**src/rtl/mpu_pkg.sv**
```systemverilog
// ---------------------------------------------------------------------------
// mpu_pkg
// Shared definitions for the matrix processor unit and its downstream stages.
//   MPU_DATA_W  width of one result produced by the mpu
//   HOST_W      width of one packed host word ({hi, lo})
//   packState_e packer state: PK_LO (no pending half), PK_HI (low half held)
//   hostWord_t  FIFO entry: partial tag plus the packed host word
// ---------------------------------------------------------------------------
package mpu_pkg;

   localparam int MPU_DATA_W = 16;
   localparam int HOST_W     = 32;

   typedef enum logic {
      PK_LO = 1'b0,
      PK_HI = 1'b1
   } packState_e;

   typedef struct packed {
      logic              partial;
      logic [HOST_W-1:0] data;
   } hostWord_t;

endpackage

```
**src/rtl/mpu_result_collector_if.sv**
```systemverilog
// ---------------------------------------------------------------------------
// mpu_result_collector_if
// Bundles the result stream from the mpu, the control strobes and the host
// drain port of mpu_result_collector.
//   data_in/send_in    result stream from mpu (one 16-bit result per cycle)
//   flush/clear_ovf    push pending half word / clear sticky overflow
//   out_data/out_partial/out_valid/out_ready  host valid/ready drain port
//   level/overflow     FIFO occupancy and sticky drop flag
// The slave modport is the collector's view; master is the driving side.
// ---------------------------------------------------------------------------
interface mpu_result_collector_if #(
   parameter int DEPTH = 16
);
   import mpu_pkg::*;

   logic [MPU_DATA_W-1:0]  data_in;
   logic                   send_in;
   logic                   flush;
   logic                   clear_ovf;
   logic [HOST_W-1:0]      out_data;
   logic                   out_partial;
   logic                   out_valid;
   logic                   out_ready;
   logic [$clog2(DEPTH):0] level;
   logic                   overflow;

   modport master (
      output data_in, send_in, flush, clear_ovf, out_ready,
      input  out_data, out_partial, out_valid, level, overflow
   );

   modport slave (
      input  data_in, send_in, flush, clear_ovf, out_ready,
      output out_data, out_partial, out_valid, level, overflow
   );

endinterface

```
**src/rtl/mpu_result_collector_fifo.sv**
```systemverilog
// ---------------------------------------------------------------------------
// mpu_result_fifo
// Synchronous first-word-fall-through FIFO. The head entry is always
// presented on rdata_o; a pop advances the head on the accepting edge.
//   clock, reset   system clock, synchronous active-high reset
//   push_i/wdata_i write request and data (dropped when full without a pop)
//   pop_i          read request (ignored when empty)
//   rdata_o        head entry
//   level_o        occupancy 0..DEPTH
//   full_o/empty_o derived from level
// ---------------------------------------------------------------------------
module mpu_result_fifo #(
   parameter int DEPTH = 16,
   parameter int WIDTH = 33
) (
   input  logic                   clock,
   input  logic                   reset,
   input  logic                   push_i,
   input  logic [WIDTH-1:0]       wdata_i,
   input  logic                   pop_i,
   output logic [WIDTH-1:0]       rdata_o,
   output logic [$clog2(DEPTH):0] level_o,
   output logic                   full_o,
   output logic                   empty_o
);

   localparam int PTR_W = $clog2(DEPTH);

   logic [WIDTH-1:0] mem_q [DEPTH];
   logic [PTR_W-1:0] wrPtr_q;
   logic [PTR_W-1:0] rdPtr_q;
   logic [PTR_W:0]   level_q;
   logic             popFire;
   logic             pushFire;

   // A full FIFO still accepts a write when the head leaves on the same edge,
   // so the write lands in the slot the pop frees up.
   always_comb begin
      full_o   = (level_q == (PTR_W+1)'(DEPTH));
      empty_o  = (level_q == '0);
      popFire  = pop_i && !empty_o;
      pushFire = push_i && (!full_o || popFire);
      rdata_o  = mem_q[rdPtr_q];
      level_o  = level_q;
   end

   // Pointers wrap naturally at DEPTH because DEPTH is a power of two.
   always_ff @(posedge clock) begin
      if (reset) begin
         wrPtr_q <= '0;
         rdPtr_q <= '0;
         level_q <= '0;
      end else begin
         if (pushFire) begin
            wrPtr_q <= wrPtr_q + PTR_W'(1);
         end
         if (popFire) begin
            rdPtr_q <= rdPtr_q + PTR_W'(1);
         end
         if (pushFire && !popFire) begin
            level_q <= level_q + (PTR_W+1)'(1);
         end else if (popFire && !pushFire) begin
            level_q <= level_q - (PTR_W+1)'(1);
         end
      end
   end

   // Storage needs no reset; stale entries are never visible because the
   // consumer masks the head when the FIFO is empty.
   always_ff @(posedge clock) begin
      if (pushFire) begin
         mem_q[wrPtr_q] <= wdata_i;
      end
   end

endmodule

```
**src/rtl/mpu_result_collector.sv**
```systemverilog
// ---------------------------------------------------------------------------
// mpu_result_collector
// Captures the 16-bit mpu result stream, packs consecutive results into
// 32-bit host words ({later, earlier}) and buffers them in a FWFT FIFO that
// the host drains via valid/ready. The mpu is never stalled: words that find
// the FIFO full are dropped and recorded in a sticky overflow flag.
//   clock, reset  system clock, synchronous active-high reset
//   bus           mpu_result_collector_if slave view (stream in, host out)
// ---------------------------------------------------------------------------
module mpu_result_collector
   import mpu_pkg::*;
#(
   parameter int DEPTH = 16
) (
   input logic                  clock,
   input logic                  reset,
   mpu_result_collector_if.slave bus
);

   packState_e            state_q;
   packState_e            state_d;
   logic [MPU_DATA_W-1:0] loReg_q;
   logic [MPU_DATA_W-1:0] loReg_d;
   logic                  overflow_q;
   logic                  overflow_d;
   logic                  push;
   hostWord_t             pushWord;
   hostWord_t             headWord;
   logic                  fifoFull;
   logic                  fifoEmpty;
   logic                  dropped;

   mpu_result_fifo #(
      .DEPTH (DEPTH),
      .WIDTH ($bits(hostWord_t))
   ) u_fifo (
      .clock   (clock),
      .reset   (reset),
      .push_i  (push),
      .wdata_i (pushWord),
      .pop_i   (bus.out_ready),
      .rdata_o (headWord),
      .level_o (bus.level),
      .full_o  (fifoFull),
      .empty_o (fifoEmpty)
   );

   // Packer state, pending low half and sticky overflow flag.
   always_ff @(posedge clock) begin
      if (reset) begin
         state_q    <= PK_LO;
         loReg_q    <= '0;
         overflow_q <= 1'b0;
      end else begin
         state_q    <= state_d;
         loReg_q    <= loReg_d;
         overflow_q <= overflow_d;
      end
   end

   // A result in LO is held unless flush asks for it immediately; any result
   // or flush in HI completes the word.
   always_comb begin
      state_d = state_q;
      case (state_q)
         PK_LO: if (bus.send_in && !bus.flush) state_d = PK_HI;
         PK_HI: if (bus.send_in || bus.flush) state_d = PK_LO;
         default: state_d = PK_LO;
      endcase
   end

   // Builds the word to push and decides overflow. A full FIFO with the host
   // popping on the same edge still takes the word, so that is not a drop.
   always_comb begin
      push     = 1'b0;
      pushWord = '0;
      loReg_d  = loReg_q;
      case (state_q)
         PK_LO: begin
            if (bus.send_in && bus.flush) begin
               push     = 1'b1;
               pushWord = '{partial: 1'b1, data: {16'h0000, bus.data_in}};
            end else if (bus.send_in) begin
               loReg_d = bus.data_in;
            end
         end
         PK_HI: begin
            if (bus.send_in) begin
               push     = 1'b1;
               pushWord = '{partial: 1'b0, data: {bus.data_in, loReg_q}};
            end else if (bus.flush) begin
               push     = 1'b1;
               pushWord = '{partial: 1'b1, data: {16'h0000, loReg_q}};
            end
         end
         default: ;
      endcase
      dropped = push && fifoFull && !bus.out_ready;
      if (dropped) begin
         overflow_d = 1'b1;
      end else if (bus.clear_ovf) begin
         overflow_d = 1'b0;
      end else begin
         overflow_d = overflow_q;
      end
      bus.out_valid   = !fifoEmpty;
      bus.out_data    = fifoEmpty ? '0 : headWord.data;
      bus.out_partial = fifoEmpty ? 1'b0 : headWord.partial;
      bus.overflow    = overflow_q;
   end

endmodule
```
**src/flat_wrapper.sv**
```systemverilog
// flat-port wrapper written by rule: the top's interface ports become plain ports
module mpu_result_collector_flat import mpu_pkg::*;
#(
   parameter int DEPTH = 16
)
  (clock, reset, bus_data_in, bus_send_in, bus_flush, bus_clear_ovf, bus_out_ready, bus_out_data, bus_out_partial, bus_out_valid, bus_level, bus_overflow);
  mpu_result_collector_if #(.DEPTH(DEPTH)) bus_i ();
  input logic clock;
  input logic reset;
  input wire logic [$bits(bus_i.data_in)-1:0] bus_data_in;
  input wire logic [$bits(bus_i.send_in)-1:0] bus_send_in;
  input wire logic [$bits(bus_i.flush)-1:0] bus_flush;
  input wire logic [$bits(bus_i.clear_ovf)-1:0] bus_clear_ovf;
  input wire logic [$bits(bus_i.out_ready)-1:0] bus_out_ready;
  output wire logic [$bits(bus_i.out_data)-1:0] bus_out_data;
  output wire logic [$bits(bus_i.out_partial)-1:0] bus_out_partial;
  output wire logic [$bits(bus_i.out_valid)-1:0] bus_out_valid;
  output wire logic [$bits(bus_i.level)-1:0] bus_level;
  output wire logic [$bits(bus_i.overflow)-1:0] bus_overflow;
  assign bus_i.data_in = bus_data_in;
  assign bus_i.send_in = bus_send_in;
  assign bus_i.flush = bus_flush;
  assign bus_i.clear_ovf = bus_clear_ovf;
  assign bus_i.out_ready = bus_out_ready;
  assign bus_out_data = bus_i.out_data;
  assign bus_out_partial = bus_i.out_partial;
  assign bus_out_valid = bus_i.out_valid;
  assign bus_level = bus_i.level;
  assign bus_overflow = bus_i.overflow;
  mpu_result_collector #(.DEPTH(DEPTH)) u_core (.clock(clock), .reset(reset), .bus(bus_i));
endmodule
```
**config.mk**
```make
export PLATFORM = ihp-sg13g2
export DESIGN_NAME = mpu_result_collector_flat
export DESIGN_NICKNAME = d
export VERILOG_FILES = /design/src/rtl/mpu_pkg.sv /design/src/rtl/mpu_result_collector_if.sv /design/src/rtl/mpu_result_collector_fifo.sv /design/src/rtl/mpu_result_collector.sv /design/src/flat_wrapper.sv
export SDC_FILE = /design/constraint.sdc
export NUM_CORES = 1
export LEC_CHECK = 0
export ABC_CLOCK_PERIOD_IN_PS = 1280
export CAP_MARGIN = 10
export CORE_ASPECT_RATIO = 1.5
export CORE_MARGIN = 20
export CORE_UTILIZATION = 56
export CTS_BUF_LIST = sg13g2_buf_16
export CTS_CLUSTER_DIAMETER = 120
export DETAILED_ROUTE_END_ITERATION = 10
export DONT_BUFFER_PORTS = 1
export PLACE_DENSITY = 0.84
export SYNTH_ARGS = -nofsm -noshare
export SYNTH_HDL_FRONTEND = slang
export SYNTH_SLANG_ARGS = --single-unit
```
**constraint.sdc**
```tcl
create_clock -name clock -period 1.28 [get_ports clock]
set_input_delay 0.128 -clock clock [delete_from_list [all_inputs] [get_ports clock]]
set_output_delay 0.128 -clock clock [all_outputs]
set_load 0.005 [all_outputs]
```
==> results.md, run 1 <==
* Vias after detailed routing at 26509
* Chip width at 284 um
* Sequential Area at 0.0276 mm2
* Endpoint type of the worst setup path: output port
* Peak supply drop at 0.0149 V
* R2r startpoint: u_core.state_q$_SDFF_PP0_
* Reg2reg end: u_core.u_fifo.mem_q[1][19]$_DFFE_PP_
* Clock Latency Late Sink at 0.35 ns
* HP Class: in -> reg
* Tap cells at 0
* Slew margin rel. at 0.818
* WHS Path Cells at 3
* Crit-path slowest cell: nor4_2
* Placed cell area at 0.0566 mm2
* Post-Syn Area per Cell at 21.4 um2
* Detailed placement HPWL at 77300 um
* Core area at 0.0874 mm2
* Clock Pin Slew Worst Setup and Hold Paths at 0.03 ns
* Vias in the first global route at 22380
* Final Critical Period at 1.79 ns
* Pre-antenna DRT Iters at 7
* Cells after synthesis at 2335
* Dpl ws at -0.293 ns
* Metal3 routed WL at 54300 um
* Drt total wl at 168000 um
* CTS Root Cell: buf_16
* Starting Density at 0.571
* Final Hold Viols at 0
* Period utilization at 1.40
* Share of layout cells above drive strength 1 at 0.277
* Buf+Inv Stages, Crit Path at 4
* Hold Path Sink: u_core.u_fifo.mem_q[7][25]$_DFFE_PP_
* DRT iter0 DRCs at 3201
* CTS max path bufs at 3
* Final Max Tran Viols at 0
* Overflow after GRT at 0
* Logic depth of the worst setup path including buffers at 9
* Least-Margin Pin Slew at 0.457 ns
* CP cell instances: nor4_2 -> buf_2 -> nand2b_2 -> and2_2 -> buf_8 -> buf_16 -> nand2_2 -> o21ai_1 -> buf_2
* Area occupied by multi-input gates at 0.0185 mm2
* # clock sinks at 563
* Commonest non-fill, non-tap cell in the layout: tiehi
* Nets at 3393
* Global-route usage over all layers at 0.145
* Cell mode on critical path: buf_2
* First-pass GRT wire length at 188000 um
* Die area at 0.115 mm2
* Hold path startpoint: bus_data_in[9]
* TritonCTS clock tree: built
* Multiplexer area fraction after synthesis at 0.126
* Port bufs at 0
* Failing checks: max-fanout violations, negative setup slack
* Fmax at 0.559 GHz
* PnR worst setup slack at -0.508 ns
* PwrDens at 711 mW/mm2
* Worst R2R Setup Slack at -0.49 ns
* CP arrival at 1.66 ns
* Metal2 Routed Length at 76600 um
* Register area share after synthesis at 0.553
* Reg2Reg Depth at 10
* Crit Path Class: reg -> out
* Max cap viols at 0
* Compound-Gate Fraction of Synth Area at 0.111
* Routed WL per cell at 49.7 um
* Yosys warning total at 1
* Largest delay contributor family on the critical path: simple AND/OR/NAND/NOR gates
* Max-fanout violation count at 1
* Routability cong. at 0.491
* Height of the chip at 405 um
* Area grow syn2layout at 37.2%
* Worst Path Max Fanout at 8
* Xor and xnor area share after synthesis at 0.00320
* Total CTS buffers at 88
* I/O pin cnt at 62
* Most frequent cells in the layout: tiehi (563), dfrbpq_1 (556), o21ai_1 (534)
* Main combinational cell family by area after synthesis: multiplexers
* Initial antenna violation count at 0
* # setup viols final at 579
* H-tree Lvls at 4
* Pin count of the biggest net entering global routing at 34
* Post-route ant nets at 0
* Synthesized flop and latch total at 563
* Final core occ at 0.783
* Worst path max stage delay at 0.20 ns
* Clock Skew at 0.0170 ns
* Unrepaired setup endpoints after global routing: true
* FP Rows at 95
* Static Leak at 2000 nW
* Vias per cell at 7.85
* Fillers at 2448
* Run status: finished with violations
* DRC Markers at 0
* Synth Cell Area at 0.0499 mm2
* Diodes inserted at 0
* Final instance area at 0.0684 mm2
* Routed wl Metal4 at 36600 um
* Yosys cell types at 33
* Startpoint Class: register
* CP required at 1.15 ns
* Post-synthesis simple-gate area fraction at 0.117
==> what timing repair did <==
action / 4_1_cts / 5_1_grt
hold buffers: 21 / 1
setup buffers: 26 / 130
cloned: 0 / 0
hold endpoints to repair: 42 / 1
endpoints found under the setup margin: 554 / 578
pin swaps: 26 / 69
gates resized for setup: 191 / 414
==> state kept, by name (all words and copies together) (netlist names), named ones only <==
name / cells
u_core.u_fifo.mem_q: 528
u_core.loReg_q: 16
u_core.u_fifo.level_o: 5
u_core.u_fifo.rdPtr_q: 4
u_core.u_fifo.wrPtr_q: 4
u_core.bus.overflow: 1
u_core.state_q: 1
==> worst register-to-register path: stages, from the launching register on <==
cell and delay, ns:
dfrbpq_2 0.20, o21ai_1 0.12, a22oi_1 0.24, buf_8 0.16, buf_16 0.08, nand4_1 0.19
buf_2 0.15, buf_16 0.09, buf_16 0.09, buf_16 0.07, o21ai_1 0.19
==> layer usage <==
metal | vias up | share of wire | GRT usage
Metal5 | - | 0.0027 | 0.000328
Metal4 | 85 | 0.22 | 0.0376
Metal3 | 3206 | 0.32 | 0.172
Metal2 | 12998 | 0.46 | 0.397
Metal1 | 10220 | - | -
==> logic make-up after synthesis <==
group	Yosys count
xor gates and xnor gates	11
muxes	200
other	1
and+or+nand+nor	682
DFF	563
AOI/OAI and AO/OA	606
buffers and inverters	272
==> cell usage after synthesis <==
master      n  area (um2)
a21oi_1    51         463
a21oi_2     1        14.5
a221oi_1    1        14.5
a22oi_1    19         206
and2_1      4        36.3
and3_1      1        12.7
and4_1      1        14.5
buf_1      57         414
buf_16     27        1220
buf_2      74         671
buf_4      39         566
buf_8      66        1560
dfrbpq_1  563       27600
inv_1       8        43.5
inv_2       1        7.26
mux2_1     68        1230
mux4_1    132        5030
nand2_1   398        2890
nand2_2   184        2000
nand2b_1    2        18.1
nand3_1    13         118
nand3b_1    1        12.7
nand4_1     9        98.0
nor2_1     23         167
nor2b_1    38         345
nor3_1      4        36.3
nor4_2      2        43.5
o21ai_1   534        4840
or3_1       1        12.7
or4_1       1        14.5
tiehi       1        7.26
xnor2_1     3        43.5
xor2_1      8         116
==> per-stage QoR <==
stage	hold WS [ns]	setup TNS [ns]	power [W]	instances
after floorplan	0.234	-0.143	0.0281	2897
after global placement	0.199	-26.58	0.0297	3106
after detailed placement	0.199	-44.94	0.0299	3107
after CTS	0.00209	-60.66	0.0467	3252
after global routing	0.00171	-192.92	0.0491	3379
final	0.0595	-156.43	0.0486	3379
==> where the power goes <==
group / internal [W] / switching [W]
Clock: 0.0111 / 0.00616
Combinational: 0.00327 / 0.00323
Sequential: 0.0245 / 0.000301
==> worst max-delay path by stage <==
stage / start / end / slack [ns]
detailed placement: u_core.state_q$_SDFF_PP0_ / u_core.u_fifo.mem_q[5][14]$_DFFE_PP_ / -0.29
global route: register / bus_out_data[25] / -0.62
global placement: u_core.state_q$_SDFF_PP0_ / u_core.u_fifo.mem_q[5][6]$_DFFE_PP_ / -0.27
finish: u_core.u_fifo.level_o[1]$_SDFFE_PP0P_ / bus_out_data[7] / -0.51
floorplan: u_core.u_fifo.level_o[0]$_SDFFE_PP0P_ / u_core.u_fifo.mem_q[0][15]$_DFFE_PP_ / -0.02
CTS: u_core.u_fifo.level_o[3]$_SDFFE_PP0P_ / bus_out_data[7] / -0.40
==> area by class of cell <==
| type | count | share of cell area |
|---|---|---|
| Tie cell | 563 | 0.0597 |
| Timing Repair Buffer | 647 | 0.201 |
| Clock buffer | 98 | 0.0650 |
| Sequential cell | 563 | 0.403 |
| Inverter | 9 | 0.000743 |
| Multi-Input combinational cell | 1499 | 0.270 |
(Power assumes the default switching activity.)
==> run 2: changes to the inputs <==
--- a/config.mk
+++ b/config.mk
@@ -15,6 +15,7 @@
 export DETAILED_ROUTE_END_ITERATION = 10
 export DONT_BUFFER_PORTS = 1
 export PLACE_DENSITY = 0.84
+export RECOVER_POWER = 50
 export SYNTH_ARGS = -nofsm -noshare
 export SYNTH_HDL_FRONTEND = slang
 export SYNTH_SLANG_ARGS = --single-unit
==> results.md, run 2 (synthesis gave the netlist of run 1 again) <==
* Run status: finished with violations
* Failing checks: max-fanout violations, negative setup slack
* Worst Path Max Fanout at 8
* Crit-path slowest cell: nor4_2
* Vias in the first global route at 22380
* CP required at 1.15 ns
* Power, Total at 0.0486 W
* Startpoint Class: register
* Initial antenna violation count at 0
* Endpoint type of the worst setup path: output port
* Hold path startpoint: bus_data_in[9]
* Slew margin rel. at 0.818
* CTS max path bufs at 3
* Post-route ant nets at 0
* Detailed placement HPWL at 77300 um
* Routed wl Metal4 at 36800 um
* Overflow after GRT at 0
* I/O pin cnt at 62
* Static Leak at 2000 nW
* Fmax at 0.552 GHz
* Most frequent cells in the layout: tiehi (563), dfrbpq_1 (558), o21ai_1 (534)
* Pre-antenna DRT Iters at 5
* First-pass GRT wire length at 188000 um
* Chip width at 284 um
* Metal2 Routed Length at 76300 um
* Pin count of the biggest net entering global routing at 34
* # clock sinks at 563
* Share of layout cells above drive strength 1 at 0.276
* Setup TNS at -166.53 ns
* # setup viols final at 592
* Least-Margin Pin Slew at 0.455 ns
* Number of flip-flops in the largest register at 528
* Vias per cell at 7.85
* FP Rows at 95
* Final Max Tran Viols at 0
* Period utilization at 1.41
* Clock Skew at 0.0144 ns
* TritonCTS clock tree: built
* Port bufs at 0
* Global-route usage over all layers at 0.145
* Total CTS buffers at 88
* Max-fanout violation count at 1
* Diodes inserted at 0
* Commonest non-fill, non-tap cell in the layout: tiehi
* Worst path max stage delay at 0.21 ns
* Height of the chip at 405 um
* Clock Pin Slew Worst Setup and Hold Paths at 0.03 ns
* Metal3 routed WL at 54600 um
* Area grow syn2layout at 37.1%
* Routability cong. at 0.491
* PnR worst setup slack at -0.531 ns
* R2r startpoint: u_core.u_fifo.level_o[0]$_SDFFE_PP0P_
* Core area at 0.0874 mm2
* Unrepaired setup endpoints after global routing: true
* Top reg by flops: u_core.u_fifo.mem_q
* Final Critical Period at 1.81 ns
* Nets at 3393
* Drt total wl at 168000 um
* HP Class: in -> reg
* Buf+Inv Stages, Crit Path at 4
* Max cap viols at 0
* Peak supply drop at 0.0149 V
* Routed WL per cell at 49.7 um
* Cell mode on critical path: buf_2
* Die area at 0.115 mm2
* CP arrival at 1.68 ns
* DRC Markers at 0
* Tap cells at 0
* CTS Root Cell: buf_16
* Clock Latency Late Sink at 0.35 ns
* PwrDens at 711 mW/mm2
* Final Hold Viols at 0
* Crit Path Class: reg -> out
* Crit path launch: u_core.u_fifo.level_o[0]$_SDFFE_PP0P_
* Starting Density at 0.571
* Largest delay contributor family on the critical path: simple AND/OR/NAND/NOR gates
* H-tree Lvls at 4
* DRT iter0 DRCs at 3167
* Vias after detailed routing at 26541
* CP cell instances: nor4_2 -> buf_2 -> nand2b_2 -> and2_2 -> buf_8 -> buf_16 -> nand2_2 -> o21ai_1 -> buf_2
run 2: cell count changes in the layout (fill, tap and decap cells not counted):
cell,delta
dfrbpq_2,-2
buf_2,-2
buf_1,+3
buf_4,-1
dfrbpq_1,+2
run 2: final cells by class:
type                       instances  area, um2
tie                              563       4090
inverter                           9       50.8
timing repair buffer             647      13700
multi-input combinational       1499      18500
fill                            2453      19000
sequential                       563      27600
clock buffer                      98       4450
run 2: worst register-to-register path, stage by stage (launching register included):
cell      delay (ns)
dfrbpq_1        0.21
nor4_2          0.07
buf_1           0.08
a22oi_1         0.21
buf_8           0.16
buf_16          0.08
nand4_1         0.19
buf_2           0.15
buf_16          0.09
buf_16          0.09
buf_16          0.07
o21ai_1         0.19
run 2: power breakdown:
part	internal [W]	switching (W)	total, W
sequential	0.0245	0.000302	0.0248
clock	0.0111	0.00613	0.0173
combinational	0.00327	0.00325	0.00652
total	0.0389	0.00969	0.0486
run 2: repair_timing:
item	CTS	global route
resized for setup	191	414
hold endpoints to repair	42	1
pin swaps	26	69
hold buffers	21	1
endpoints found under the setup margin	554	578
setup buffers	26	130
run 2: final timing paths:
| kind | end | slack [ns] | cells past startpoint |
|---|---|---|---|
| worst min-delay path | u_core.u_fifo.mem_q[7][25]$_DFFE_PP_ | 0.06 | 3 |
| worst max-delay path | bus_out_data[7] | -0.53 | 9 |
| worst min register to register | u_core.u_fifo.mem_q[9][31]$_DFFE_PP_ | 0.28 | 2 |
| worst max register to register | u_core.u_fifo.mem_q[1][19]$_DFFE_PP_ | -0.50 | 11 |
run 2: routing by layer:
| metal | share of wire | track usage | vias up |
|---|---|---|---|
| Metal4 | 0.22 | 0.0376 | 88 |
| Metal5 | 0.0018 | 0.000328 | - |
| Metal1 | - | - | 10220 |
| Metal2 | 0.45 | 0.397 | 13035 |
| Metal3 | 0.32 | 0.172 | 3198 |
run 2: through the flow:
| step | std cells | setup slack, ns | util | hold WS (ns) | instance area [um2] |
|---|---|---|---|---|---|
| 2_1_floorplan | 2897 | -0.0199 | - | 0.234 | 53900 |
| 3_3_place_gp | 3106 | -0.266 | 0.647 | 0.199 | 56600 |
| 3_5_place_dp | 3107 | -0.293 | 0.647 | 0.199 | 56600 |
| 4_1_cts | 3252 | -0.397 | 0.721 | 0.00209 | 63000 |
| 5_1_grt | 3379 | -0.623 | 0.782 | 0.00171 | 68400 |
| 6_report | 3379 | -0.531 | 0.782 | 0.0619 | 68400 |
